==> src/rtl/mpu_host_cmd.sv <==
// Host-side command transmitter for the MPU: serialises one command descriptor into MPU interface beats.
// Optional watchdog on WAIT_RUN / LD_DATA stalls: define MPU_HOST_TIMEOUT_EN.
module mpu_host_cmd #(
    parameter int DATA_WIDTH     = 32,
    parameter int LEN_WIDTH      = 16,
    parameter int NUM_TPU        = 16,
    parameter int TIMEOUT_CYCLES = 4096
) (
    input  logic                  clock,
    input  logic                  reset,
    input  logic                  I_Cmd_Valid,
    output logic                  O_Cmd_Ready,
    input  logic [2:0]            I_Cmd_Op,
    input  logic [DATA_WIDTH-1:0] I_Cmd_Id,
    input  logic [DATA_WIDTH-1:0] I_Cmd_Stride,
    input  logic [DATA_WIDTH-1:0] I_Cmd_Base,
    input  logic [LEN_WIDTH-1:0]  I_Cmd_Len,
    input  logic [NUM_TPU-1:0]    I_Cmd_Mask,
    input  logic                  I_St_Valid,
    input  logic [DATA_WIDTH-1:0] I_St_Data,
    output logic                  O_St_Ready,
    output logic                  O_Ld_Valid,
    output logic [DATA_WIDTH-1:0] O_Ld_Data,
    output logic                  O_Req_IF,
    output logic                  O_Data_IF_V,
    output logic [DATA_WIDTH-1:0] O_Data_IF,
    output logic                  O_Last_IF,
    input  logic                  I_Req_IF,
    input  logic                  I_Data_IF_V,
    input  logic [DATA_WIDTH-1:0] I_Data_IF,
    input  logic [3:0]            I_State,
    output logic                  O_Done,
    output logic                  O_Err,
    output logic                  O_Busy
);

    localparam logic [2:0] OP_RUN   = 3'd0;
    localparam logic [2:0] OP_STPRG = 3'd1;
    localparam logic [2:0] OP_STDAT = 3'd2;
    localparam logic [2:0] OP_LDDAT = 3'd3;
    localparam logic [2:0] OP_STOP  = 3'd4;
    localparam logic [2:0] OP_SETEN = 3'd5;

    typedef enum logic [3:0] {
        S_IDLE, S_PRE, S_CMD, S_ID, S_STRIDE, S_BASE, S_MASK,
        S_ST_DATA, S_LD_DATA, S_WAIT_RUN, S_DONE, S_ERR
    } state_t;

    state_t                r_state;
    logic [2:0]            r_op;
    logic [DATA_WIDTH-1:0] r_id;
    logic [DATA_WIDTH-1:0] r_stride;
    logic [DATA_WIDTH-1:0] r_base;
    logic [LEN_WIDTH-1:0]  r_len;
    logic [NUM_TPU-1:0]    r_mask;
    logic [LEN_WIDTH-1:0]  r_cnt;
    logic                  r_ill_err;
    logic                  r_ld_valid;
    logic [DATA_WIDTH-1:0] r_ld_data;

    logic w_accept;
    logic w_st_beat;
    logic w_ld_word;
    logic w_last;
    logic w_timeout;
    logic w_unused;

    assign w_accept  = I_Cmd_Valid && (r_state == S_IDLE);
    // NoThMem takes priority over a pending store word so nothing is consumed on abort
    assign w_st_beat = (r_state == S_ST_DATA) && I_St_Valid && !I_State[3];
    assign w_ld_word = (r_state == S_LD_DATA) && I_Data_IF_V && I_Req_IF;
    assign w_last    = (r_cnt == r_len - LEN_WIDTH'(1));
    assign w_unused  = &{1'b0, I_State[2], I_State[0], TIMEOUT_CYCLES[0]};

`ifdef MPU_HOST_TIMEOUT_EN
    localparam int WD_W = $clog2(TIMEOUT_CYCLES + 1);
    logic [WD_W-1:0] r_wdog;
    logic            w_stall;

    assign w_stall   = ((r_state == S_WAIT_RUN) && !I_State[1] && !I_State[3]) ||
                       ((r_state == S_LD_DATA) && !w_ld_word);
    assign w_timeout = w_stall && (r_wdog == WD_W'(TIMEOUT_CYCLES - 1));

    always_ff @(posedge clock) begin
        if (reset || !w_stall) begin
            r_wdog <= '0;
        end else begin
            r_wdog <= r_wdog + WD_W'(1);
        end
    end
`else
    assign w_timeout = 1'b0;
`endif

    always_ff @(posedge clock) begin
        if (w_accept) begin
            r_op     <= I_Cmd_Op;
            r_id     <= I_Cmd_Id;
            r_stride <= I_Cmd_Stride;
            r_base   <= I_Cmd_Base;
            r_len    <= I_Cmd_Len;
            r_mask   <= I_Cmd_Mask;
        end
    end

    always_ff @(posedge clock) begin
        if (reset) begin
            r_state    <= S_IDLE;
            r_cnt      <= '0;
            r_ill_err  <= 1'b0;
            r_ld_valid <= 1'b0;
            r_ld_data  <= '0;
        end else begin
            r_ill_err  <= 1'b0;
            r_ld_valid <= w_ld_word;
            if (w_ld_word) begin
                r_ld_data <= I_Data_IF;
            end
            case (r_state)
                S_IDLE: begin
                    if (w_accept) begin
                        r_cnt <= '0;
                        if (I_Cmd_Op > OP_SETEN) begin
                            r_ill_err <= 1'b1;
                        end else begin
                            r_state <= S_PRE;
                        end
                    end
                end
                S_PRE: r_state <= S_CMD;
                S_CMD: begin
                    case (r_op)
                        OP_RUN, OP_STDAT, OP_LDDAT: r_state <= S_ID;
                        OP_STPRG: r_state <= (r_len == '0) ? S_DONE : S_ST_DATA;
                        OP_SETEN: r_state <= S_MASK;
                        default:  r_state <= S_DONE;
                    endcase
                end
                S_ID:     r_state <= (r_op == OP_RUN) ? S_WAIT_RUN : S_STRIDE;
                S_STRIDE: r_state <= S_BASE;
                S_BASE: begin
                    if (r_len == '0) begin
                        r_state <= S_DONE;
                    end else if (r_op == OP_STDAT) begin
                        r_state <= S_ST_DATA;
                    end else begin
                        r_state <= S_LD_DATA;
                    end
                end
                S_MASK: r_state <= S_DONE;
                S_ST_DATA: begin
                    if (I_State[3]) begin
                        r_state <= S_ERR;
                    end else if (w_st_beat) begin
                        r_cnt <= r_cnt + LEN_WIDTH'(1);
                        if (w_last) begin
                            r_state <= S_DONE;
                        end
                    end
                end
                S_LD_DATA: begin
                    if (w_ld_word) begin
                        r_cnt <= r_cnt + LEN_WIDTH'(1);
                        if (w_last) begin
                            r_state <= S_DONE;
                        end
                    end else if (w_timeout) begin
                        r_state <= S_ERR;
                    end
                end
                S_WAIT_RUN: begin
                    if (I_State[1]) begin
                        r_state <= S_DONE;
                    end else if (I_State[3] || w_timeout) begin
                        r_state <= S_ERR;
                    end
                end
                default: r_state <= S_IDLE;
            endcase
        end
    end

    always_comb begin
        O_Req_IF  = 1'b0;
        O_Data_IF = '0;
        case (r_state)
            S_PRE: O_Req_IF = 1'b1;
            S_CMD: begin
                O_Req_IF  = 1'b1;
                O_Data_IF = DATA_WIDTH'(1) << r_op;
            end
            S_ID: begin
                O_Req_IF  = 1'b1;
                O_Data_IF = r_id;
            end
            S_STRIDE: begin
                O_Req_IF  = 1'b1;
                O_Data_IF = r_stride;
            end
            S_BASE: begin
                O_Req_IF  = 1'b1;
                O_Data_IF = r_base;
            end
            S_MASK: begin
                O_Req_IF  = 1'b1;
                O_Data_IF = DATA_WIDTH'(r_mask);
            end
            S_ST_DATA: begin
                O_Req_IF  = w_st_beat;
                O_Data_IF = w_st_beat ? I_St_Data : '0;
            end
            default: ;
        endcase
    end

    assign O_Data_IF_V = O_Req_IF;
    assign O_Last_IF   = w_st_beat && w_last;
    assign O_St_Ready  = w_st_beat;
    assign O_Ld_Valid  = r_ld_valid;
    assign O_Ld_Data   = r_ld_data;
    assign O_Cmd_Ready = (r_state == S_IDLE);
    assign O_Busy      = (r_state != S_IDLE);
    assign O_Done      = (r_state == S_DONE);
    assign O_Err       = (r_state == S_ERR) || r_ill_err;

endmodule
==> config.mk <==
export PLATFORM = ihp-sg13g2
export DESIGN_NAME = mpu_host_cmd
export DESIGN_NICKNAME = d
export VERILOG_FILES = /design/src/rtl/mpu_host_cmd.sv
export SDC_FILE = /design/constraint.sdc
export NUM_CORES = 1
export LEC_CHECK = 0
export BUFFER_PORTS_ARGS = -buffer_cell sg13g2_buf_2
export CAP_MARGIN = 20
export CELL_PAD_IN_SITES_DETAIL_PLACEMENT = 0
export CELL_PAD_IN_SITES_GLOBAL_PLACEMENT = 2
export CORE_MARGIN = 30
export CORE_UTILIZATION = 30
export CTS_CLUSTER_DIAMETER = 150
export DETAILED_ROUTE_END_ITERATION = 10
export HOLD_SLACK_MARGIN = 0.03
export PLACE_DENSITY = 0.78
export SLEW_MARGIN = 20
export SYNTH_ARGS = -nofsm -noshare
export SYNTH_HDL_FRONTEND = slang
export SYNTH_SLANG_ARGS = --single-unit
==> constraint.sdc <==
create_clock -name clock -period 3 [get_ports clock]
set_input_delay 0.45 -clock clock [delete_from_list [all_inputs] [get_ports clock]]
set_output_delay 0.45 -clock clock [all_outputs]
set_load 0.02 [all_outputs]
[Word-level counts from Yosys, hierarchy flattened]
Cells that the tools add are included.
Storage, ports and cells
  input port bits: 205
  output and inout port bits: 73
  register bits: 185
  logic and storage cells: 81
Cells by class
  reduce and logical (&&, ||, !) cells: 18
  multiplexer cells: 23
  eq/ne operators: 23
  magnitude comparators: 1
  shift-type cells: 1
  bitwise gates (word level): 2
  add/subtract/negate cells: 2
Operators with widths (count)
  32-bit one-hot mux with 6 select lines: 1
  16-bit two-way mux: 4
  4-bit two-way mux: 12
  16-bit one-hot mux with 3 select lines: 1
  4-bit one-hot mux with 10 select lines: 1
  32-bit two-way mux: 1
  1-bit by 3-bit << shifter with 32-bit output (first input constant): 1
  16-bit by 1-bit adder with 16-bit output (second input constant): 1
  16-bit equality test: 1
  4-bit by 3-bit equality test with 1-bit output (second input constant): 4
  4-bit equality test (second input constant): 4
  16-bit logical NOT: 1
  16-bit by 1-bit subtractor with 16-bit output (second input constant): 1
  4-bit one-hot mux with 3 select lines: 1
  5-bit AND reduction: 2
  4-bit by 2-bit equality test with 1-bit output (second input constant): 2
  2-bit != test (second input constant): 4
  3-bit by 2-bit equality test with 1-bit output (second input constant): 2
  1-bit logical AND: 6
  3-bit != test (second input constant): 2
  3-bit OR reduction: 2
  6-bit OR reduction: 1
  4-bit by 1-bit equality test with 1-bit output (second input constant): 1
  4-bit logical NOT: 1
  other kinds (12): 13

[Depth between registers and ports, before layout]
Gate-level depths: netlist (run 1).
  word-level depth: 6
  mapped depth: 10
  gate-level depth less buffers: 8

[Worst setup path before layout (run 1)]
Ideal clock, no wire load.
  kind: register -> output
  start: register r_len[7]
  end: output O_Last_IF
  path buffers: 1
  stages on the path, launching flop included: 8
  setup slack: 1.294 ns
  data arrival time: 1.256 ns
  cells stage by stage: dfrbpq_1 buf_16 nor4_2 nand4_1 or4_1 nand4_1 and4_1 and2_1
Between the ends
  word-level cells in the longest chain between the ends: 3
Ends and longest elaborated chain
  start: declaration: line 54  | logic [LEN_WIDTH-1:0] r_len;
  start signal: assignment: line 101  | r_len <= I_Cmd_Len;
  16-bit by 1-bit subtractor with 16-bit output: line 72  | assign w_last = (r_cnt == r_len - LEN_WIDTH'(1));
  16-bit equality test: line 72
  1-bit logical AND: line 217  | assign O_Last_IF = w_st_beat && w_last;
  end: declaration: line 27  | output logic O_Last_IF,
Every way passes these cells.

[Final worst setup path (run 1)]
  start: register r_state[1]
  end: output O_Data_IF[5]
Between the ends
  word-level cells in the longest chain between the ends: 5
  elaborated cells between the ends (all ways): 10
  those cells by class: eq/ne (6); mux (2); reduce/logical (2)
Ends and longest elaborated chain
  start: declaration: line 49  | state_t r_state;
  start signal: assignment: line 134  | OP_STPRG: r_state <= (r_len == '0) ? S_DONE : S_ST_DATA;
  start signal: assignment: line 139  | S_ID: r_state <= (r_op == OP_RUN) ? S_WAIT_RUN : S_STRIDE;
  4-bit by 3-bit equality test with 1-bit output: line 70, 186
  1-bit logical AND (2 in a row): line 70  | assign w_st_beat = (r_state == S_ST_DATA) && I_St_Valid && !I_State[3];
  32-bit two-way mux: line 210  | O_Data_IF = w_st_beat ? I_St_Data : '0;
  32-bit one-hot mux with 6 select lines *: line 186  | case (r_state)
  end: declaration: line 26  | output logic [DATA_WIDTH-1:0] O_Data_IF,
Mark *: on every way between the ends. The rest lies on a longest branch, timed or not.

==> flow_metrics.env, run 1 <==
export IMPL_clock_sinks=185
export IMPL_cp_start_kind="register"
export IMPL_layoutNonFillerInstCount=1356
export IMPL_grt_pass1_vias=8132
export IMPL_cts_tree="built"
export IMPL_hpwlAfterDp_mm=36.6
export IMPL_synth_compound_area_share_pct=7.44
export IMPL_ant_nets=0
export IMPL_tightest_slew_ns=0.633
export IMPL_fin_nets=1556
export IMPL_insertion_delay_ns=0.38
export IMPL_violations="max-fanout violations"
export IMPL_muxShareOfSynthArea_pct=15.0
export IMPL_path_delay_family="simple AND/OR/NAND/NOR gates"
export IMPL_cts_buffer_depth=3
export IMPL_critPathBufInv=3
export IMPL_synth_top_area_share_pct=55.1
export IMPL_tns_ns=0
export IMPL_synth_warnings=1
export IMPL_grt_pass1_wl_mm=62.3
export IMPL_cp_required_ns=2.55
export IMPL_post_route_min_period_ns=2.51
export IMPL_powerDensity_nw_per_um2=459
export IMPL_cap_violations=0
export IMPL_ios=278
export IMPL_core_area_sq_um=53900
export IMPL_viasPerCell=5.36
export IMPL_nWellTaps=0
export IMPL_worstSetupEndpointType="output port"
export IMPL_wl_per_cell_microns=32.5
export IMPL_cts_resized_gates=0
export IMPL_start_util_pct=30.5
export IMPL_pre_cts_slack_ns=0.819
export IMPL_rows=61
export IMPL_first_pass_iters=6
export IMPL_critPathArrivalTime_ns=2.06
export IMPL_netlist_instances=845
export IMPL_dr_wl_metal4_microns=542
export IMPL_drt_iter0_markers=314
export IMPL_setup_ws_ns=0.494
export IMPL_cpPeakStageDelay_ns=0.53
export IMPL_synth_simple_area_share_pct=15.8
export IMPL_status="complete, but fails checks"
export IMPL_synth_xor_xnor_area_share_pct=2.29
export IMPL_cts_made_buffers=49
export IMPL_wl_metal3_mm=23.1
export IMPL_cp_max_fo=7
export IMPL_power_mw=9.95
export IMPL_timing_fmax_mhz=399
export IMPL_fin_hold_ws_ns=0.238
export IMPL_antenna_found_initial=0
export IMPL_setup_viol=0
export IMPL_dieArea_sq_um=86500
export IMPL_synth_comb_area_leader="simple AND/OR/NAND/NOR gates"
export IMPL_cts_hold_buf=0
export IMPL_avgSynthCellArea_sq_um=19.5
export IMPL_dr_max_layer_used="Metal4"
export IMPL_slew_headroom_pct=74.8
export IMPL_route_detailed_drc=0
export IMPL_hold_viol=0
export IMPL_dpl_cell_count=1300
export IMPL_fp_dieH_microns=294
export IMPL_finalWirelength_mm=44.1
export IMPL_ys_ff_latch=185
export IMPL_crit_path_top_delay_cell="nor3_1"
export IMPL_path_cells="buf_1 -> nand2b_1 -> nor3_1 -> buf_1 -> a22oi_1 -> nand3_1 -> buf_2"
export IMPL_drv_slew=0
export IMPL_syn_to_final_growth_pct=31.8
export IMPL_grt_overflow=0
export IMPL_drive_gt1_share_pct=25.1
export IMPL_path_class="reg2out"
export IMPL_cts_root_buf="buf_8"
export IMPL_yosys_area_top_type="dfrbpq_1"
export IMPL_p_leak_nw=2120
export IMPL_grt_max_degree=17
export IMPL_hp_class="in2reg"
export IMPL_antenna_cells=0
export IMPL_syn_cell_area_sq_um=16400
export IMPL_final_area_sq_um=21700
export IMPL_gp_congestion=0.595
export IMPL_postLayoutCoreUtil_pct=40.2
export IMPL_timing_final_crit_share_pct=83.5
export IMPL_die_width_microns=294
export IMPL_drv_fanout=1
export IMPL_clkTransAtPathRegs_ns=0.03
export IMPL_ys_seq_area_share_pct=55.1
export IMPL_wl_metal2_mm=20.5
export IMPL_skew_ns=0.00731
export IMPL_vias=7272
export IMPL_ys_types=35
export IMPL_irDropWorstVdd_mv=6.44
export IMPL_postPlaceCellArea_sq_um=20100
export IMPL_grt_usage_pct=6.60
export IMPL_io_buffers=275
export IMPL_critPathMostFrequentCell="buf_1"
export IMPL_rsz0062_at_grt="no"
export IMPL_synth_area_leaders="dfrbpq_1 (55%), mux2_1 (15%), nand2_1 (5.3%), a22oi_1 (3.9%), a21oi_1 (2.4%)"
export IMPL_cts_setup_buffers=0
export IMPL_nFillCells=3385
export IMPL_cts_htree_levels=5
export IMPL_synth_flop_cell="dfrbpq_1"
-- sequential cells by signal (all words and copies together) (netlist names) --
register,count
r_id,32
r_op,3
r_mask,16
r_cnt,16
r_len,16
r_base,32
O_Ld_Valid,1
r_ill_err,1
r_stride,32
O_Ld_Data,32
r_state,4
-- worst register-to-register path, stage by stage (launching register included) --
cell	delay, ns
dfrbpq_1	0.19
buf_1	0.16
or4_1	0.28
inv_2	0.05
and2_1	0.23
buf_1	0.24
buf_1	0.26
buf_1	0.28
mux2_1	0.21
-- power breakdown --
part | internal (mW) | switching, mW
sequential | 4.65 | 0.398
combinational | 1.32 | 1.18
clock | 1.59 | 0.799
total | 7.57 | 2.38
-- path summary, 6_finish.rpt --
kind                  from  cells after the start  slack, ns            end
max             r_state[1]                      7       0.49   O_Data_IF[5]
min          I_Data_IF[25]                      3       0.24  O_Ld_Data[25]
max reg2reg     r_state[0]                      8       0.98   r_stride[10]
min reg2reg  O_Ld_Data[12]                      2       0.30  O_Ld_Data[12]
-- layer usage --
| layer | up-vias | GRT usage [%] |
|---|---|---|
| Metal5 | - | 0 |
| Metal4 | 0 | 0 |
| Metal3 | 71 | 12.5 |
| Metal2 | 3251 | 14.0 |
| Metal1 | 3950 | - |
-- final cells by class --
type	count	area (sq um)	area share (%)
timing repair buffer	338	2960	13.6
multi-input combinational	572	6670	30.7
sequential	185	9060	41.8
clock inverter	7	38.1	0.176
clock buffer	49	1500	6.94
tie	185	1340	6.19
inverter	20	111	0.510
-- kinds of logic (layout without fill, tap and decap cells) --
logic type             Yosys count  after routing
AO/OA/AOI/OAI                  120            120
XOR/XNOR                        26             26
buffers and inverters           87            414
flip-flops                     185            185
multiplexers                   136            136
other                            1            185
AND/OR/NAND/NOR                290            290
-- layout by cell type, fill, tap and decap left out --
cell and n:
nand3b_1 9, buf_16 16, nor4_2 7, nand2_1 119
tiehi 185, buf_1 60, a21o_1 1, nor2_2 2
a221oi_1 5, xnor2_1 10, nand3_1 39, or3_1 4
a21oi_1 43, or2_1 2, nor2_1 33, nand2b_1 12
nor3_1 15, buf_2 278, and4_1 3, xor2_1 16
mux2_1 136, dfrbpq_1 185, o21ai_1 12, inv_2 1
and3_2 1, nor4_1 8, buf_8 33, nand4_1 13
or4_1 5, nor2b_1 7, nor3_2 2, inv_1 26
and2_1 9, a22oi_1 59
-- cells in the mapped netlist, drive strengths merged, types with 4 or more instances --
cell type	n
dfrbpq	185
a221oi	5
or4	5
xor2	16
nand3b	9
a21oi	43
and2	9
mux2	136
buf	67
nand2	119
nor2	35
nor2b	7
nor3	17
o21ai	12
xnor2	10
nand4	13
or3	4
inv	20
a22oi	59
nand2b	12
nand3	39
nor4	15
No activity file was read; power rests on OpenSTA's default activity.
==> run 2: changes to the inputs <==
--- a/config.mk
+++ b/config.mk
@@ -5,6 +5,7 @@
 export SDC_FILE = /design/constraint.sdc
 export NUM_CORES = 1
 export LEC_CHECK = 0
+export ABC_AREA = 1
 export BUFFER_PORTS_ARGS = -buffer_cell sg13g2_buf_2
 export CAP_MARGIN = 20
 export CELL_PAD_IN_SITES_DETAIL_PLACEMENT = 0
@@ -14,7 +15,7 @@
 export CTS_CLUSTER_DIAMETER = 150
 export DETAILED_ROUTE_END_ITERATION = 10
 export HOLD_SLACK_MARGIN = 0.03
-export PLACE_DENSITY = 0.78
+export PLACE_DENSITY = 0.79
 export SLEW_MARGIN = 20
 export SYNTH_ARGS = -nofsm -noshare
 export SYNTH_HDL_FRONTEND = slang
==> constraint.sdc (replaced) <==
create_clock -name clock -period 2.6 [get_ports clock]
set_input_delay 0.39 -clock clock [delete_from_list [all_inputs] [get_ports clock]]
set_output_delay 0.39 -clock clock [all_outputs]
set_load 0.02 [all_outputs]
==> run 2 against run 1 <==
The flow still finishes with violations (max-fanout violations); global-route usage barely moved; sequential power rose by 14%; worst hold slack got worse by 0.052 ns; register-to-register slack got worse by 0.45 ns; flip-flop and latch count did not move; critical path depth rose by 10; non-clock buffer count rose by 23; clock-buffer cell count did not move.
==> flow_metrics.env, run 2 <==
export IMPL_fp_dieH_microns=292
export IMPL_layoutNonFillerInstCount=1462
export IMPL_hp_class="in2reg"
export IMPL_cp_start_kind="register"
export IMPL_syn_cell_area_sq_um=16200
export IMPL_synth_most_common_cell="dfrbpq_1"
export IMPL_slew_headroom_pct=83.2
export IMPL_synth_compound_area_share_pct=8.52
export IMPL_clock_sinks=185
export IMPL_vias=7478
export IMPL_use_metal3_pct=11.5
export IMPL_synth_common_cells="dfrbpq_1 (185), nand2_1 (165), mux2_1 (112)"
export IMPL_core_area_sq_um=53500
export IMPL_viasPerCell=5.11
export IMPL_use_metal4_pct=0.0850
export IMPL_drv_fanout=1
export IMPL_ys_ff_latch=185
export IMPL_drv_slew=0
export IMPL_grt_usage_pct=6.55
export IMPL_synth_xor_xnor_area_share_pct=1.08
export IMPL_cts_made_buffers=49
export IMPL_wl_per_cell_microns=29.6
export IMPL_antenna_found_initial=0
export IMPL_p_leak_nw=2080
export IMPL_grt_pass1_vias=8364
export IMPL_ant_nets=0
export IMPL_timing_final_crit_share_pct=96.5
export IMPL_dpl_cell_count=1389
export IMPL_grt_overflow=0
export IMPL_switching_share_pct=22.8
export IMPL_setup_viol=0
export IMPL_ys_seq_area_share_pct=56.0
export IMPL_irDropWorstVdd_mv=8.44
export IMPL_cts_htree_levels=5
export IMPL_grt_max_degree=17
export IMPL_status="complete, but fails checks"
export IMPL_rows=61
export IMPL_power_mw=10.9
export IMPL_nWellTaps=0
export IMPL_finalWirelength_mm=43.2
export IMPL_dr_wl_metal4_microns=614
export IMPL_wl_metal2_mm=22.1
export IMPL_top_usage_layer="Metal2"
export IMPL_synth_simple_area_share_pct=16.7
export IMPL_tightest_slew_ns=0.422
export IMPL_drive_gt1_share_pct=25.2
export IMPL_start_util_pct=30.3
export IMPL_multiInputGateArea_sq_um=6300
export IMPL_synth_warnings=1
export IMPL_dieArea_sq_um=85500
export IMPL_route_detailed_drc=0
export IMPL_internal_power_mw=8.39
export IMPL_first_pass_iters=4
export IMPL_grt_pass1_wl_mm=62.0
export IMPL_cts_buffer_depth=3
export IMPL_synth_flop_cell="dfrbpq_1"
export IMPL_ys_types=31
export IMPL_synth_comb_area_leader="simple AND/OR/NAND/NOR gates"
export IMPL_clkTransAtPathRegs_ns=0.03
export IMPL_cts_root_buf="buf_8"
export IMPL_final_cell_mix="buf_2 (284), tiehi (185), dfrbpq_1 (183)"
export IMPL_worstSetupEndpointType="output port"
export IMPL_skew_ns=0.00425
export IMPL_critPathArrivalTime_ns=2.12
export IMPL_avgSynthCellArea_sq_um=17.8
export IMPL_synth_top_area_share_pct=56.0
export IMPL_seqPwrFrac_pct=52.9
export IMPL_clkPwrFrac_pct=25.5
export IMPL_drt_iter0_markers=271
export IMPL_synth_area_leaders="dfrbpq_1 (56%), mux2_1 (13%), nand2_1 (7.4%), o21ai_1 (3.5%), inv_1 (2.8%)"
export IMPL_hpwlAfterDp_mm=35.8
export IMPL_cap_violations=0
export IMPL_cp_max_fo=4
export IMPL_antenna_cells=0
export IMPL_violations="max-fanout violations"
export IMPL_powerDensity_nw_per_um2=496
export IMPL_comb_power_share_pct=21.6
export IMPL_io_buffers=275
export IMPL_muxShareOfSynthArea_pct=12.5
export IMPL_layout_cells_most_common="buf_2"
export IMPL_path_class="reg2out"
export IMPL_cp_required_ns=2.21
export IMPL_post_route_min_period_ns=2.51
export IMPL_p_sw_mw=2.48
export IMPL_seqCellArea_sq_um=9070
export IMPL_nFillCells=3406
export IMPL_die_width_microns=292
export IMPL_cts_tree="built"
export IMPL_timing_fmax_mhz=399
export IMPL_netlist_instances=908
export IMPL_wl_metal3_mm=20.6
export IMPL_hold_viol=0
export IMPL_syn_to_final_growth_pct=35.2
export IMPL_ios=278
export IMPL_metal2_usage_pct=15.0
export IMPL_fin_nets=1662
export IMPL_insertion_delay_ns=0.37
export IMPL_gp_congestion=0.583
export IMPL_rsz0062_at_grt="yes"
export IMPL_yosys_area_top_type="dfrbpq_1"
run 2: cell types whose count changed after synthesis, moves of 11 or more:
cell,delta
a22oi_1,-28
buf_2,-13
inv_1,+65
mux2_1,-24
nand2_1,+46
nand3_1,-11
nand4_1,+20
o21ai_1,+50
xor2_1,-13
run 2: path summary, 6_finish.rpt:
kind         depth (start not counted)            end  slack [ns]          start
max                                 17      O_Last_IF        0.09       r_len[0]
max reg2reg                         21     r_state[0]        0.53       r_len[0]
min                                  3      r_len[14]        0.19  I_Cmd_Len[14]
min reg2reg                          2  O_Ld_Data[10]        0.28  O_Ld_Data[10]
run 2: area by class of cell:
type / instances / share of cell area (%)
flip-flops and latches: 185 / 41.4
multi-input cells: 588 / 28.8
repair buffers: 361 / 14.5
clock buffers: 49 / 6.87
tie cells: 185 / 6.13
inverters: 87 / 2.20
clock inverters: 7 / 0.174
run 2: metrics by stage:
stage	cell area, sq um	hold WS [ns]	utilization [%]	setup TNS (ns)	worst slack, ns
2_1_floorplan	17500	0.279	-	0	0.620
3_3_place_gp	20200	0.274	37.8	0	0.388
3_5_place_dp	20200	0.278	37.8	0	0.376
4_1_cts	21800	0.160	40.8	0	0.00455
5_1_grt	21900	0.151	41.0	-0.177	-0.177
6_report	21900	0.187	41.0	0	0.0919
run 2: kinds of logic (layout without fill, tap and decap cells):
kind of cell	count (synthesis)	after routing
AND/OR/NAND/NOR	323	323
flip-flops	185	185
AO/OA/AOI/OAI	141	141
buffers and inverters	134	504
multiplexers	112	112
XOR/XNOR	12	12
other	1	185
run 2: routing by layer:
metal	vias up	part of all wire [%]
Metal5	-	0
Metal4	0	1.4
Metal3	50	48
Metal2	3282	51
Metal1	4146	-
run 2: repair_timing:
action / CTS / global route
setup buffers: 8 / 9
hold buffers: 0 / 0
pin swaps: 5 / 12
gates resized for setup: 0 / 6
setup endpoints to repair: 1 / 12
run 2: worst max-delay path, cell delays in order (launching register included):
cell,delay (ns)
dfrbpq_2,0.19
nor2_2,0.09
nand4_1,0.10
buf_2,0.11
nor3_2,0.12
nand4_1,0.14
buf_1,0.11
nor3_2,0.10
nand3_1,0.12
buf_1,0.11
nor2_2,0.06
nand2_2,0.06
nand2_2,0.04
nand2_2,0.04
nand2_2,0.03
nand3_1,0.12
nor2_1,0.08
buf_2,0.12
run 2: power groups by stage:
stage,Combinational [mW],Clock (mW),Sequential (mW)
3_3_place_gp,2.33,0,5.77
2_1_floorplan,1.67,0,5.66
3_5_place_dp,2.34,0,5.80
4_1_cts,2.36,2.84,5.76
5_1_grt,2.60,2.96,5.84
6_report,2.34,2.78,5.75
